==> src/rtl/inverter_bist_ctrl_pkg.sv <==
// Shared types and constants for the inverter BIST sequencer.
// State encoding, LFSR taps/seed and the LFSR step function.
package inverter_bist_ctrl_pkg;

  typedef enum logic [1:0] {
    S_IDLE   = 2'd0,
    S_APPLY  = 2'd1,
    S_SETTLE = 2'd2,
    S_CHECK  = 2'd3
  } state_t;

  localparam logic [7:0] LFSR_TAPS = 8'hB8;
  localparam logic [7:0] DEF_SEED  = 8'hA5;

  // Fibonacci x^8+x^6+x^5+x^4+1, shifting toward bit 0
  function automatic logic [7:0] lfsr_next(
    input logic [7:0] s
  );
    return {^(s & LFSR_TAPS), s[7:1]};
  endfunction

endpackage

==> src/rtl/inverter_bist_ctrl_if.sv <==
// Control-side bundle between the test controller and the BIST.
// Controller drives start/abort; BIST returns status and counts.
interface inverter_bist_ctrl_if #(
  parameter int ERR_W = 8
) ();

  logic             start;
  logic             abort;
  logic             busy;
  logic             done;
  logic             pass;
  logic [ERR_W-1:0] err_count;
  logic [7:0]       vec_count;

  modport master (
    output start, abort,
    input  busy, done, pass,
    input  err_count, vec_count
  );

  modport slave (
    input  start, abort,
    output busy, done, pass,
    output err_count, vec_count
  );

endinterface

==> src/rtl/inverter_bist_ctrl_lfsr8.sv <==
// 8-bit Fibonacci LFSR pattern source for the inverter BIST.
// load has priority over step; reset returns to SEED.
module lfsr8
  import inverter_bist_ctrl_pkg::*;
#(
  parameter logic [7:0] SEED = DEF_SEED
) (
  input  logic       clk,
  input  logic       rst_n,
  input  logic       load,
  input  logic [7:0] seed,
  input  logic       step,
  output logic [7:0] q
);

  always_ff @(posedge clk or negedge rst_n) begin
    if (!rst_n) begin
      q <= SEED;
    end else if (load) begin
      q <= seed;
    end else if (step) begin
      q <= lfsr_next(q);
    end
  end

endmodule

==> src/rtl/inverter_bist_ctrl.sv <==
// BIST sequencer for a 1-bit inverter cell: drives LFSR bits,
// waits a settle time, checks ~dut_in and counts mismatches.
module inverter_bist_ctrl
  import inverter_bist_ctrl_pkg::*;
#(
  parameter int         NUM_VECTORS   = 16,
  parameter int         SETTLE_CYCLES = 2,
  parameter int         ERR_W         = 8,
  parameter logic [7:0] LFSR_SEED     = DEF_SEED
) (
  input  logic                  clk,
  input  logic                  rst_n,
  inverter_bist_ctrl_if.slave   bus,
  output logic                  dut_in,
  input  logic                  dut_out
);

  localparam logic [7:0] SET_L = 8'(SETTLE_CYCLES);
  localparam logic [7:0] NV_L  = 8'(NUM_VECTORS);

  state_t           r_state;
  logic [7:0]       r_settle;
  logic [7:0]       r_vec;
  logic [ERR_W-1:0] r_err;
  logic             r_dut_in;
  logic             r_done;
  logic             r_pass;

  logic [7:0]       w_lfsr;
  logic             w_go;
  logic             w_step;
  logic             w_load;
  logic             w_mis;
  logic             w_last;
  logic [7:0]       w_vec_nx;
  logic [ERR_W-1:0] w_err_nx;

  assign w_go   = (r_state == S_IDLE) & bus.start & ~bus.abort;
  assign w_step = (r_state == S_CHECK) & ~bus.abort;
  // An all-zero state would lock up; reseed defensively
  assign w_load = w_go | (w_lfsr == 8'd0);

  assign w_mis    = (dut_out == r_dut_in);
  assign w_err_nx = (w_mis && (r_err != '1)) ?
                    r_err + ERR_W'(1) : r_err;
  assign w_vec_nx = r_vec + 8'd1;
  assign w_last   = (w_vec_nx == NV_L);

  lfsr8 #(.SEED(LFSR_SEED)) u_lfsr (
    .clk   (clk),
    .rst_n (rst_n),
    .load  (w_load),
    .seed  (LFSR_SEED),
    .step  (w_step),
    .q     (w_lfsr)
  );

  always_ff @(posedge clk or negedge rst_n) begin
    if (!rst_n) begin
      r_state  <= S_IDLE;
      r_settle <= 8'd0;
      r_vec    <= 8'd0;
      r_err    <= '0;
      r_dut_in <= 1'b0;
      r_done   <= 1'b0;
      r_pass   <= 1'b0;
    end else if ((r_state != S_IDLE) && bus.abort) begin
      r_state  <= S_IDLE;
      r_dut_in <= 1'b0;
      r_done   <= 1'b0;
      r_pass   <= 1'b0;
    end else begin
      unique case (r_state)
        S_IDLE: begin
          if (w_go) begin
            r_state <= S_APPLY;
            r_err   <= '0;
            r_vec   <= 8'd0;
            r_done  <= 1'b0;
            r_pass  <= 1'b0;
          end
        end
        S_APPLY: begin
          r_dut_in <= w_lfsr[0];
          r_settle <= SET_L;
          r_state  <= (SET_L == 8'd0) ? S_CHECK : S_SETTLE;
        end
        S_SETTLE: begin
          r_settle <= r_settle - 8'd1;
          if (r_settle <= 8'd1) begin
            r_state <= S_CHECK;
          end
        end
        S_CHECK: begin
          r_err <= w_err_nx;
          r_vec <= w_vec_nx;
          if (w_last) begin
            r_state  <= S_IDLE;
            r_done   <= 1'b1;
            r_pass   <= (w_err_nx == '0);
            r_dut_in <= 1'b0;
          end else begin
            r_state <= S_APPLY;
          end
        end
        default: r_state <= S_IDLE;
      endcase
    end
  end

  assign dut_in        = r_dut_in;
  assign bus.busy      = (r_state != S_IDLE);
  assign bus.done      = r_done;
  assign bus.pass      = r_pass;
  assign bus.err_count = r_err;
  assign bus.vec_count = r_vec;

endmodule

==> src/flat_wrapper.sv <==
// flat-port wrapper written by rule: the top's interface ports become plain ports
module inverter_bist_ctrl_flat import inverter_bist_ctrl_pkg::*;
#(
  parameter int         NUM_VECTORS   = 16,
  parameter int         SETTLE_CYCLES = 2,
  parameter int         ERR_W         = 8,
  parameter logic [7:0] LFSR_SEED     = DEF_SEED
)
  (clk, rst_n, dut_in, dut_out, bus_start, bus_abort, bus_busy, bus_done, bus_pass, bus_err_count, bus_vec_count);
  inverter_bist_ctrl_if #(.ERR_W(ERR_W)) bus_i ();
  input  logic clk;
  input  logic rst_n;
  output logic dut_in;
  input  logic dut_out;
  input wire logic [$bits(bus_i.start)-1:0] bus_start;
  input wire logic [$bits(bus_i.abort)-1:0] bus_abort;
  output wire logic [$bits(bus_i.busy)-1:0] bus_busy;
  output wire logic [$bits(bus_i.done)-1:0] bus_done;
  output wire logic [$bits(bus_i.pass)-1:0] bus_pass;
  output wire logic [$bits(bus_i.err_count)-1:0] bus_err_count;
  output wire logic [$bits(bus_i.vec_count)-1:0] bus_vec_count;
  assign bus_i.start = bus_start;
  assign bus_i.abort = bus_abort;
  assign bus_busy = bus_i.busy;
  assign bus_done = bus_i.done;
  assign bus_pass = bus_i.pass;
  assign bus_err_count = bus_i.err_count;
  assign bus_vec_count = bus_i.vec_count;
  inverter_bist_ctrl #(.NUM_VECTORS(NUM_VECTORS), .SETTLE_CYCLES(SETTLE_CYCLES), .ERR_W(ERR_W), .LFSR_SEED(LFSR_SEED)) u_core (.clk(clk), .rst_n(rst_n), .bus(bus_i), .dut_in(dut_in), .dut_out(dut_out));
endmodule
==> config.mk <==
export PLATFORM = asap7
export DESIGN_NAME = inverter_bist_ctrl_flat
export DESIGN_NICKNAME = d
export VERILOG_FILES = /design/src/rtl/inverter_bist_ctrl_pkg.sv /design/src/rtl/inverter_bist_ctrl_if.sv /design/src/rtl/inverter_bist_ctrl_lfsr8.sv /design/src/rtl/inverter_bist_ctrl.sv /design/src/flat_wrapper.sv
export SDC_FILE = /design/constraint.sdc
export NUM_CORES = 1
export LEC_CHECK = 0
export ABC_AREA = 1
export BUFFER_PORTS_ARGS = -buffer_cell BUFx2_ASAP7_75t_R
export CAP_MARGIN = 0
export CELL_PAD_IN_SITES_DETAIL_PLACEMENT = 1
export CELL_PAD_IN_SITES_GLOBAL_PLACEMENT = 1
export CORE_AREA = 1 1 11.5 11.7
export CORNER = WC
export DETAILED_ROUTE_END_ITERATION = 10
export DIE_AREA = 0 0 12.5 12.7
export MAX_ROUTING_LAYER = M5
export PLACE_DENSITY = 0.51
export SYNTH_ARGS = -nofsm -noshare
export SYNTH_HDL_FRONTEND = slang
export SYNTH_SLANG_ARGS = --single-unit
==> constraint.sdc <==
# times in ps, capacitances in fF
create_clock -name clk -period 560 [get_ports clk]
set_input_delay 28 -clock clk [delete_from_list [all_inputs] [get_ports clk]]
set_output_delay 28 -clock clk [all_outputs]
set_load 5 [all_outputs]
==> metrics.cfg, run 1 <==
[outcome]
status=finished, final reports clean

[cts]
clk_latency_ps=79
h-tree-depth=2
cts-root-buf=BUFx2
ctsResizeCount=0
cts_tree=built
clock-sinks=37
post-cts-setup-buffers=0
cts_buffers=5
clock_tree.buffer_depth=2
clk_pin_slew_ps=54
cts_hold_buf=6

[timing]
finalSetupViolCount=0
max_freq_mhz=2064
fin_skew_ps=8.502
hold_viol=0
finalCriticalPeriod_ps=484.5
grt_setup_unrepaired=false
worst_pin_slew_ps=184.3
tns_ps=0
maxSlewViolCount=0
relSlewSlack=0.4239
finalCritPeriodShare=0.8652

[logic_synthesis]
synthSimpleGateAreaFrac=0.2237
synth-seq-cells=37
async_flop_share=1.000
ys_seq_area_frac=0.4401
yosysWarnings=1
synthXorXnorAreaFrac=0.05032
synth_compound_area_frac=0.2072
synth.avg_cell_area_um2=0.1374
synth.area.top_cells=DFFASRHQNx1 (44%), AO21x1 (6.3%), NAND2x1 (6.3%)
yosys.area_share.adder=0
ys_types=32
syn_area_um2=31.87
synth_top_area_frac=0.4401
syn-instance-count=232
yosys_most_used_dff=DFFASRHQNx1
synth_comb_area_leader=simple AND/OR/NAND/NOR gates
yosysTopAreaCell=DFFASRHQNx1

[routing]
drc=0
drtPass1Iterations=2
routed_via_density=5.703
wire_per_inst_um=1.735
drtIter0Drc=45
drtAntennaViolNets=0
routed_wirelength_um=654
via_count=2150

[worst_hold_path]
hold_path_class=input port to async pin

[layout]
final_cell_area_um2=37.92
seq_area_um2=14.03
drive_above_1_share=0.2375
diodes=0
final_cells=377
area_growth_pct=18.98
nets=303
fill_cells=682
multiInputGateArea_um2=15.34

[worst_setup_path]
cp_num_buf_inv=1
crit_slowest_cell=DFFASRHQNx1
start_kind=register
cp.required_ps=610
cp_top_family=flip-flops
critPathMaxFanout=16
crit_arrival_ps=534
max_stage_delay_ps=139
path_cells=OR3x1 > INVx1 > AO21x1 > NAND2x1 > OAI21x1
critPathKind=register to register
crit_path_end_kind=register

[floorplan]
io_pins=25
die_width_um=12.50
coreArea_um2=109.7
die_h_um=12.70
die_area_um2=158.8
start_util=0.2904
row_count=39

[placed_design]
gp_congestion=0.5506
io_buffer_count=24
placed_cells=363
dpl.hpwl_um=493.7
dpl_cell_area_um2=36.90

[global_route]
grt_max_degree=19
grt_first_pass_wirelength_mm=1.060
grt-ovfl-total=0
grt_pass1_vias=2122
grt_usage=0.06873

[power]
ir_worst_vdd_v=0.001993
leakage_uw=0.3683
p_total_uw=259.2
p_per_area_nw_per_um2=6836

[flow_run]
max-cap-violations=0

==> path summary, 6_finish.rpt <==
check	from	to	slack [ps]	depth (start not counted)
max	u_core.r_state[0]	u_core.bus.pass	75	5
min	rst_n	u_core.u_lfsr.q[5]	6	4
min reg2reg	u_core.u_lfsr.q[2]	u_core.u_lfsr.q[2]	91	1
max reg2reg	u_core.r_state[0]	u_core.bus.pass	75	5
max in group asynchronous	rst_n	u_core.bus.err_count[7]	433	5
min in group clk	bus_abort	u_core.r_state[0]	20	5
==> synthesized netlist by cell type, drive strengths merged, types with 2 or more instances <==
master,count
NOR2,25
NAND2,27
AND2,7
AND4,2
AO32,4
INV,40
XOR2,8
DFFASRHQN,37
AOI21,3
AND3,7
OA21,4
OAI22,3
XNOR2,2
OR3,3
BUF,8
AO21,23
AO22,6
OAI21,16
==> final cells by class <==
class,count,area share
well taps,78,0.05998
flip-flops and latches,37,0.3699
tie cells,37,0.04268
repair buffers,31,0.05959
inverters,40,0.04806
multi-input cells,146,0.4045
clock buffers,8,0.01538
==> state kept, by name, indices dropped and copies added (netlist names) <==
signal,flops
u_core.u_lfsr.q,8
u_core.r_state,2
u_core.dut_in,1
u_core.bus.pass,1
u_core.bus.vec_count,8
u_core.bus.done,1
u_core.r_settle,8
u_core.bus.err_count,8
==> kinds of logic (layout without fill, tap and decap cells) <==
family / count (synthesis) / in the layout
XOR/XNOR: 10 / 10
buffers and inverters: 48 / 79
AO/OA/AOI/OAI: 61 / 61
other: 1 / 37
flip-flops: 37 / 37
AND/OR/NAND/NOR: 75 / 75
==> cell usage in the layout, fill, tap and decap left out <==
cell         count
AND2x2           7
AND3x1           7
AND4x1           2
AND5x1           1
AO21x1          23
AO22x1           5
AO22x2           1
AO32x1           4
AOI21x1          3
AOI22x1          1
BUFx2           39
DFFASRHQNx1     37
INVx1           37
INVx2            2
INVx4            1
NAND2x1         23
NAND2x2          4
NAND3x1          1
NOR2x1          23
NOR2x2           2
NOR3x1           1
OA211x2          1
OA21x2           4
OAI21x1         16
OAI22x1          3
OR3x1            3
OR4x1            1
TIEHIx1         37
XNOR2x2          2
XOR2x2           8
==> through the flow <==
stage	hold WS (ps)	utilization	worst slack, ps
finish	5.693	0.3456	75.47
global route	3.594	0.3456	49.65
CTS	2.925	0.3456	67.57
detailed placement	69.79	0.3363	77.96
global placement	67.71	0.3363	87.16
floorplan	-14.84	-	121.8
==> report_power, final <==
group	switching, µW	leakage (µW)	internal (µW)
sequential	22.5	0.0736	73.6
combinational	73.6	0.287	58.5
clock	19.6	0.00754	11.2
total	116	0.368	143
==> worst min-delay path: stages <==
cell	delay [ps]
BUFx2	19
BUFx2	23
BUFx2	23
BUFx2	39
==> metal layers <==
layer  global-route usage  vias up  wire length [µm]
M7                      -        -                 0
M6                      -        0                 0
M5                0.01236        0                14
M4                0.01462       19                30
M3                 0.1056       65               325
M2                 0.1250     1224               283
M1                      -      842                 -
Note: power is estimated with default switching activity, not from simulation.
==> inputs of run 2 (changes only) <==
--- a/config.mk
+++ b/config.mk
@@ -16,6 +16,7 @@
 export DIE_AREA = 0 0 12.5 12.7
 export MAX_ROUTING_LAYER = M5
 export PLACE_DENSITY = 0.51
+export REMOVE_ABC_BUFFERS = 1
 export SYNTH_ARGS = -nofsm -noshare
 export SYNTH_HDL_FRONTEND = slang
 export SYNTH_SLANG_ARGS = --single-unit
==> metrics.cfg, run 2 (synthesis gave the netlist of run 1 again) <==
[cts]
clk_latency_ps=82  ; +3 ps
clock_tree.buffer_depth=2  ; unchanged
clk_pin_slew_ps=60  ; +6 ps
cts_buffers=5  ; unchanged
h-tree-depth=2  ; unchanged
clock-sinks=37  ; unchanged
cts_hold_buf=6  ; unchanged
post-cts-setup-buffers=0  ; unchanged
cts-root-buf=BUFx2
ctsResizeCount=0  ; unchanged
cts_tree=built

[worst_setup_path]
critPathKind=register to register
start_kind=register
critPathMaxFanout=8  ; -8
reg2reg_depth=6  ; +1
timing.rr.end=u_core.bus.vec_count[3]
crit_arrival_ps=536  ; +2 ps
cp.required_ps=615  ; +5 ps
rrSetupSlack_ps=79  ; +4 ps
crit_path_end_kind=register
reg2reg_from=u_core.r_state[0]

[routing]
m4_length_um=34  ; +13%
drc=0  ; unchanged
drt-m2-wl_um=281  ; -0.71%
drtIter0Drc=24  ; -47%
drtPass1Iterations=2  ; unchanged
wl_m3_um=297  ; -8.6%
via_count=2118  ; -1.5%
routed_wirelength_um=625  ; -4.4%
drtAntennaViolNets=0  ; unchanged
wire_per_inst_um=1.653  ; -4.7%
top_layer_used=M5
routed_via_density=5.603  ; -1.7%

[layout]
final_cells=378  ; +0.27%
drive_above_1_share=0.2400  ; +0.002542
layout_common_cells=INVx1 (37), BUFx2 (37), DFFASRHQNx1 (37), TIEHIx1 (37)
diodes=0  ; unchanged
area_growth_pct=19.62
nets=304  ; +0.33%
final_cell_area_um2=38.13  ; +0.54%

[global_route]
grt_usage=0.06704  ; -0.001691
grt-ovfl-total=0  ; unchanged
grt_max_degree=18  ; -1
grt_first_pass_wirelength_mm=1.041  ; -1.8%
grt_pass1_vias=2077  ; -2.1%

[timing]
finalCritPeriodShare=0.8588  ; -0.006441
tns_ps=0  ; unchanged
grt_setup_unrepaired=false
finalCriticalPeriod_ps=480.9  ; -3.607 ps
fin_skew_ps=10.53  ; +2.026 ps
finalSetupViolCount=0  ; unchanged
max_freq_mhz=2079  ; +0.75%
hold_viol=0  ; unchanged
worst_pin_slew_ps=168.6  ; -15.75 ps
maxSlewViolCount=0  ; unchanged
relSlewSlack=0.4731  ; +0.04923

[floorplan]
die_h_um=12.70  ; unchanged
row_count=39  ; unchanged
io_pins=25  ; unchanged
die_area_um2=158.8  ; unchanged
die_width_um=12.50  ; unchanged
start_util=0.2904  ; unchanged
coreArea_um2=109.7  ; unchanged

[power]
ir_worst_vdd_v=0.001832  ; -8.1%
leakage_uw=0.3739  ; +1.5%
p_per_area_nw_per_um2=6958  ; +1.8%
p_total_uw=265.3  ; +2.3%

[flow_run]
max-cap-violations=0  ; unchanged

[placed_design]
gp_congestion=0.5133  ; -6.8%
dpl_cell_area_um2=36.97  ; +0.20%
placed_cells=364  ; +0.28%
io_buffer_count=24  ; unchanged
dpl.hpwl_um=474.4  ; -3.9%

[outcome]
status=finished, final reports clean

[worst_hold_path]
hold_path_class=input port to async pin

## run 2: metrics by stage
| stage | setup slack (ps) | hold slack, ps | utilization |
|---|---|---|---|
| after floorplan | 117.8 | -14.84 | - |
| after global placement | 97.89 | 63.65 | 0.3369 |
| after detailed placement | 90.68 | 63.94 | 0.3369 |
| after CTS | 76.61 | 10.30 | 0.3474 |
| after global routing | 63.67 | 7.176 | 0.3474 |
| final | 79.07 | 11.43 | 0.3474 |
## run 2: worst max-delay path by stage
| stage | startpoint | end | slack [ps] | depth (start not counted) |
|---|---|---|---|---|
| floorplan | u_core.r_state[0] | u_core.bus.vec_count[3] | 118 | 6 |
| detailed placement | u_core.r_state[0] | u_core.bus.err_count[5] | 91 | 4 |
| global route | u_core.r_state[0] | u_core.bus.vec_count[3] | 64 | 6 |
| CTS | u_core.r_state[0] | u_core.bus.vec_count[3] | 77 | 6 |
| global placement | u_core.bus.err_count[0] | u_core.bus.pass | 98 | 8 |
| finish | u_core.r_state[0] | u_core.bus.vec_count[3] | 79 | 6 |
## run 2: area by class of cell
| cell class | count | area (µm²) |
|---|---|---|
| fill | 686 | 71.62 |
| multi-input combinational | 146 | 15.34 |
| sequential | 37 | 14.03 |
| timing repair buffer | 32 | 2.333 |
| tap | 78 | 2.274 |
| inverter | 40 | 1.823 |
| tie | 37 | 1.618 |
| clock buffer | 6 | 0.5686 |
| clock inverter | 2 | 0.1458 |
## run 2: power breakdown
| part | internal, µW | leakage [µW] | total, µW | switching (µW) |
|---|---|---|---|---|
| logic | 59.1 | 0.289 | 133 | 73.7 |
| registers | 73.6 | 0.0736 | 95.8 | 22.2 |
| clock network | 14.3 | 0.0111 | 36.4 | 22.1 |
## run 2: metal layers
layer	track usage	up-vias
M1	-	844
M2	0.1276	1199
M3	0.09701	59
M4	0.01539	16
M5	0.01314	0
M6	-	0
M7	-	-
## run 2: critical path, cell delays in order (launching register included)
cell and delay [ps]:
DFFASRHQNx1 139, OR3x1 107, NAND2x2 64, NAND2x1 34
NOR2x1 34, AND2x2 42, OA21x2 32
==> inputs of run 3 (changes only) <==
--- a/config.mk
+++ b/config.mk
@@ -10,13 +10,15 @@
 export CAP_MARGIN = 0
 export CELL_PAD_IN_SITES_DETAIL_PLACEMENT = 1
 export CELL_PAD_IN_SITES_GLOBAL_PLACEMENT = 1
-export CORE_AREA = 1 1 11.5 11.7
+export CORE_AREA = 1.5 1.5 12.3 12.5
 export CORNER = WC
 export DETAILED_ROUTE_END_ITERATION = 10
-export DIE_AREA = 0 0 12.5 12.7
+export DIE_AREA = 0 0 13.8 14
 export MAX_ROUTING_LAYER = M5
-export PLACE_DENSITY = 0.51
+export PLACE_DENSITY = 0.52
 export REMOVE_ABC_BUFFERS = 1
 export SYNTH_ARGS = -nofsm -noshare
 export SYNTH_HDL_FRONTEND = slang
+export SYNTH_HIERARCHICAL = 1
+export SYNTH_MINIMUM_KEEP_SIZE = 0
 export SYNTH_SLANG_ARGS = --single-unit
==> metrics.cfg, run 3 <==
[layout]
diodes=0  ; unchanged
drive_above_1_share=0.2281  ; -0.01187
final_common_cell=INVx1
nets=326  ; +7.2%
layout_common_cells=INVx1 (47), TIEHIx1 (41), DFFASRHQNx1 (37)
area_growth_pct=18.28
final_cells=400  ; +5.8%

[cts]
clk_pin_slew_ps=33  ; -27 ps
cts_buffers=5  ; unchanged
cts-root-buf=BUFx4
clock_tree.buffer_depth=2  ; unchanged
clk_latency_ps=79  ; -2 ps
cts_tree=built
clock-sinks=37  ; unchanged
h-tree-depth=2  ; unchanged

[logic_synthesis]
syn-instance-count=249  ; +7.3%
ys_top_cells_by_count=INVx1 (47), DFFASRHQNx1 (37), OAI21x1 (21)
async_flop_share=1.000  ; unchanged
synth_top_area_frac=0.4118  ; -0.02826
yosys_most_used_dff=DFFASRHQNx1
synth.avg_cell_area_um2=0.1368  ; -0.43%
yosysWarnings=34  ; +33
synth.area.top_cells=DFFASRHQNx1 (41%), OAI21x1 (7.2%), INVx1 (6.0%)
syn_area_um2=34.06  ; +6.9%
yosysMostFrequentCell=INVx1
ys_types=32  ; unchanged
synth-seq-cells=37  ; unchanged
ys_seq_area_frac=0.4118  ; -0.02826
yosysTopAreaCell=DFFASRHQNx1

[worst_setup_path]
crit_top_cell=OAI21x1
crit_path_end_kind=register
crit_slowest_cell=DFFASRHQNx1
max_stage_delay_ps=128  ; -11 ps
path_cells=NOR2x1 > AND2x2 > BUFx2 > OAI21x1 > AOI21x1 > OAI21x1 > NOR2x1 > NAND2x1 > OAI21x1
start_kind=register
reg2reg_depth=9  ; +3
critPathMaxFanout=11  ; +3
crit_arrival_ps=525  ; -11 ps
cp.required_ps=612  ; -3 ps
rrSetupSlack_ps=87  ; +8 ps
critPathKind=register to register

[timing]
maxSlewViolCount=0  ; unchanged
grt_setup_unrepaired=false
finalSetupViolCount=0  ; unchanged
hold_viol=0  ; unchanged
finalCriticalPeriod_ps=472.8  ; -8.162 ps
tns_ps=0  ; unchanged
finalCritPeriodShare=0.8442  ; -0.01457
relSlewSlack=0.4802  ; +0.007070
max_freq_mhz=2115  ; +1.7%
fin_skew_ps=3.976  ; -6.551 ps
worst_pin_slew_ps=166.3  ; -2.263 ps

[routing]
drc=0  ; unchanged
routed_wirelength_um=683  ; +9.3%
wire_per_inst_um=1.708  ; +3.3%
drtIter0Drc=40  ; +67%
via_count=2248  ; +6.1%
drtAntennaViolNets=0  ; unchanged
drtPass1Iterations=3  ; +1
routed_via_density=5.620  ; +0.30%

[global_route]
grt_usage=0.05937  ; -0.007669
grt_max_degree=23  ; +5
grt-ovfl-total=0  ; unchanged
grt_pass1_vias=2279  ; +9.7%
grt_first_pass_wirelength_mm=1.149  ; +10%

[placed_design]
gp_congestion=0.5426  ; +5.7%
io_buffer_count=24  ; unchanged
dpl.hpwl_um=539  ; +14%
placed_cells=391  ; +7.4%

[floorplan]
row_count=40  ; +2.6%
io_pins=25  ; unchanged
die_width_um=13.80  ; +10%
die_area_um2=193.2  ; +22%
coreArea_um2=116.1  ; +5.8%
die_h_um=14  ; +10%
start_util=0.2935  ; +0.003047

[power]
p_sw_uw=127.4  ; +8.0%
p_clk_frac=0.132  ; -0.005
p_sw_frac=0.4415  ; -0.003172
p_per_area_nw_per_um2=7163  ; +2.9%
p_int_uw=160.8  ; +9.4%
seqPwrFrac=0.336  ; -0.025
leakage_uw=0.3891  ; +4.1%
pwr-share-comb=0.531  ; +0.029
ir_worst_vdd_v=0.001833  ; about the same

[outcome]
status=finished, final reports clean

[flow_run]
max-cap-violations=0  ; unchanged

[worst_hold_path]
hold_path_class=input port to async pin

run 3: final timing paths:
| check | from | end |
|---|---|---|
| hold reg to reg | u_core/u_lfsr/q[2] | u_core/u_lfsr/q[1] |
| max in group asynchronous | rst_n | u_core/r_settle[0] |
| min in group clk | bus_abort | u_core/r_settle[2] |
| hold / removal | rst_n | u_core/bus.err_count[1] |
| setup / recovery | u_core/r_state[1] | u_core/bus.pass |
| setup reg to reg | u_core/r_state[1] | u_core/bus.pass |
run 3: power groups by stage:
stage | sequential [µW] | clock (µW) | combinational (µW)
floorplan | 95.7 | 0 | 132
global placement | 98.8 | 0 | 155
detailed placement | 98.7 | 0 | 155
CTS | 97.5 | 39.4 | 156
global route | 99.4 | 40.8 | 163
finish | 97.1 | 38.2 | 153
run 3: cell families after synthesis:
kind of cell    after synthesis  share of synthesized area
buf+inv                      56                    0.09161
simple gates                 83                     0.2320
xor+xnor                     11                    0.05180
flops                        37                     0.4118
other cells                   3                   0.003853
compound gates               59                     0.2089
run 3: worst max-delay path: cells and delay by family, from the launching register on:
kind	cells	cell delay, ps
flip-flops	1	128
AO/OA/AOI/OAI	4	112
buffers and inverters	1	74
AND/OR/NAND/NOR	4	129
run 3: area by class of cell:
class                           count  area [µm²]
Multi-Input combinational cell    153       16.78
Timing Repair Buffer               31       2.260
Tie cell                           45       1.968
Clock buffer                        6      0.7144
Sequential cell                    37       14.03
Tap cell                           80       2.333
Fill cell                         707       75.77
Inverter                           48       2.202
run 3: routing by layer:
layer / GRT usage / share of wire / routed length [µm]
M2: 0.1015 / 0.44 / 303
M3: 0.09452 / 0.49 / 334
M4: 0.01168 / 0.038 / 26
M5: 0.01363 / 0.028 / 19
M6: - / 0 / 0
M7: - / 0 / 0
run 3: repair_timing:
item                      CTS  global route
resized for setup           0             0
hold endpoints to repair   20             0
hold buffers                3             0
setup buffers               0             0
run 3: through the flow:
stage               setup WS [ps]  area [µm²]    util  total power, µW  hold WS, ps
floorplan                   62.77       34.98       -            228.1       -14.84
global placement            94.28       39.35  0.3391            253.8        69.21
detailed placement          85.33       39.35  0.3391            253.5        70.07
CTS                         82.88       40.28  0.3471            292.4        16.41
global route                59.75       40.28  0.3471            303.6        18.07
finish                      87.24       40.28  0.3471            288.6        16.26
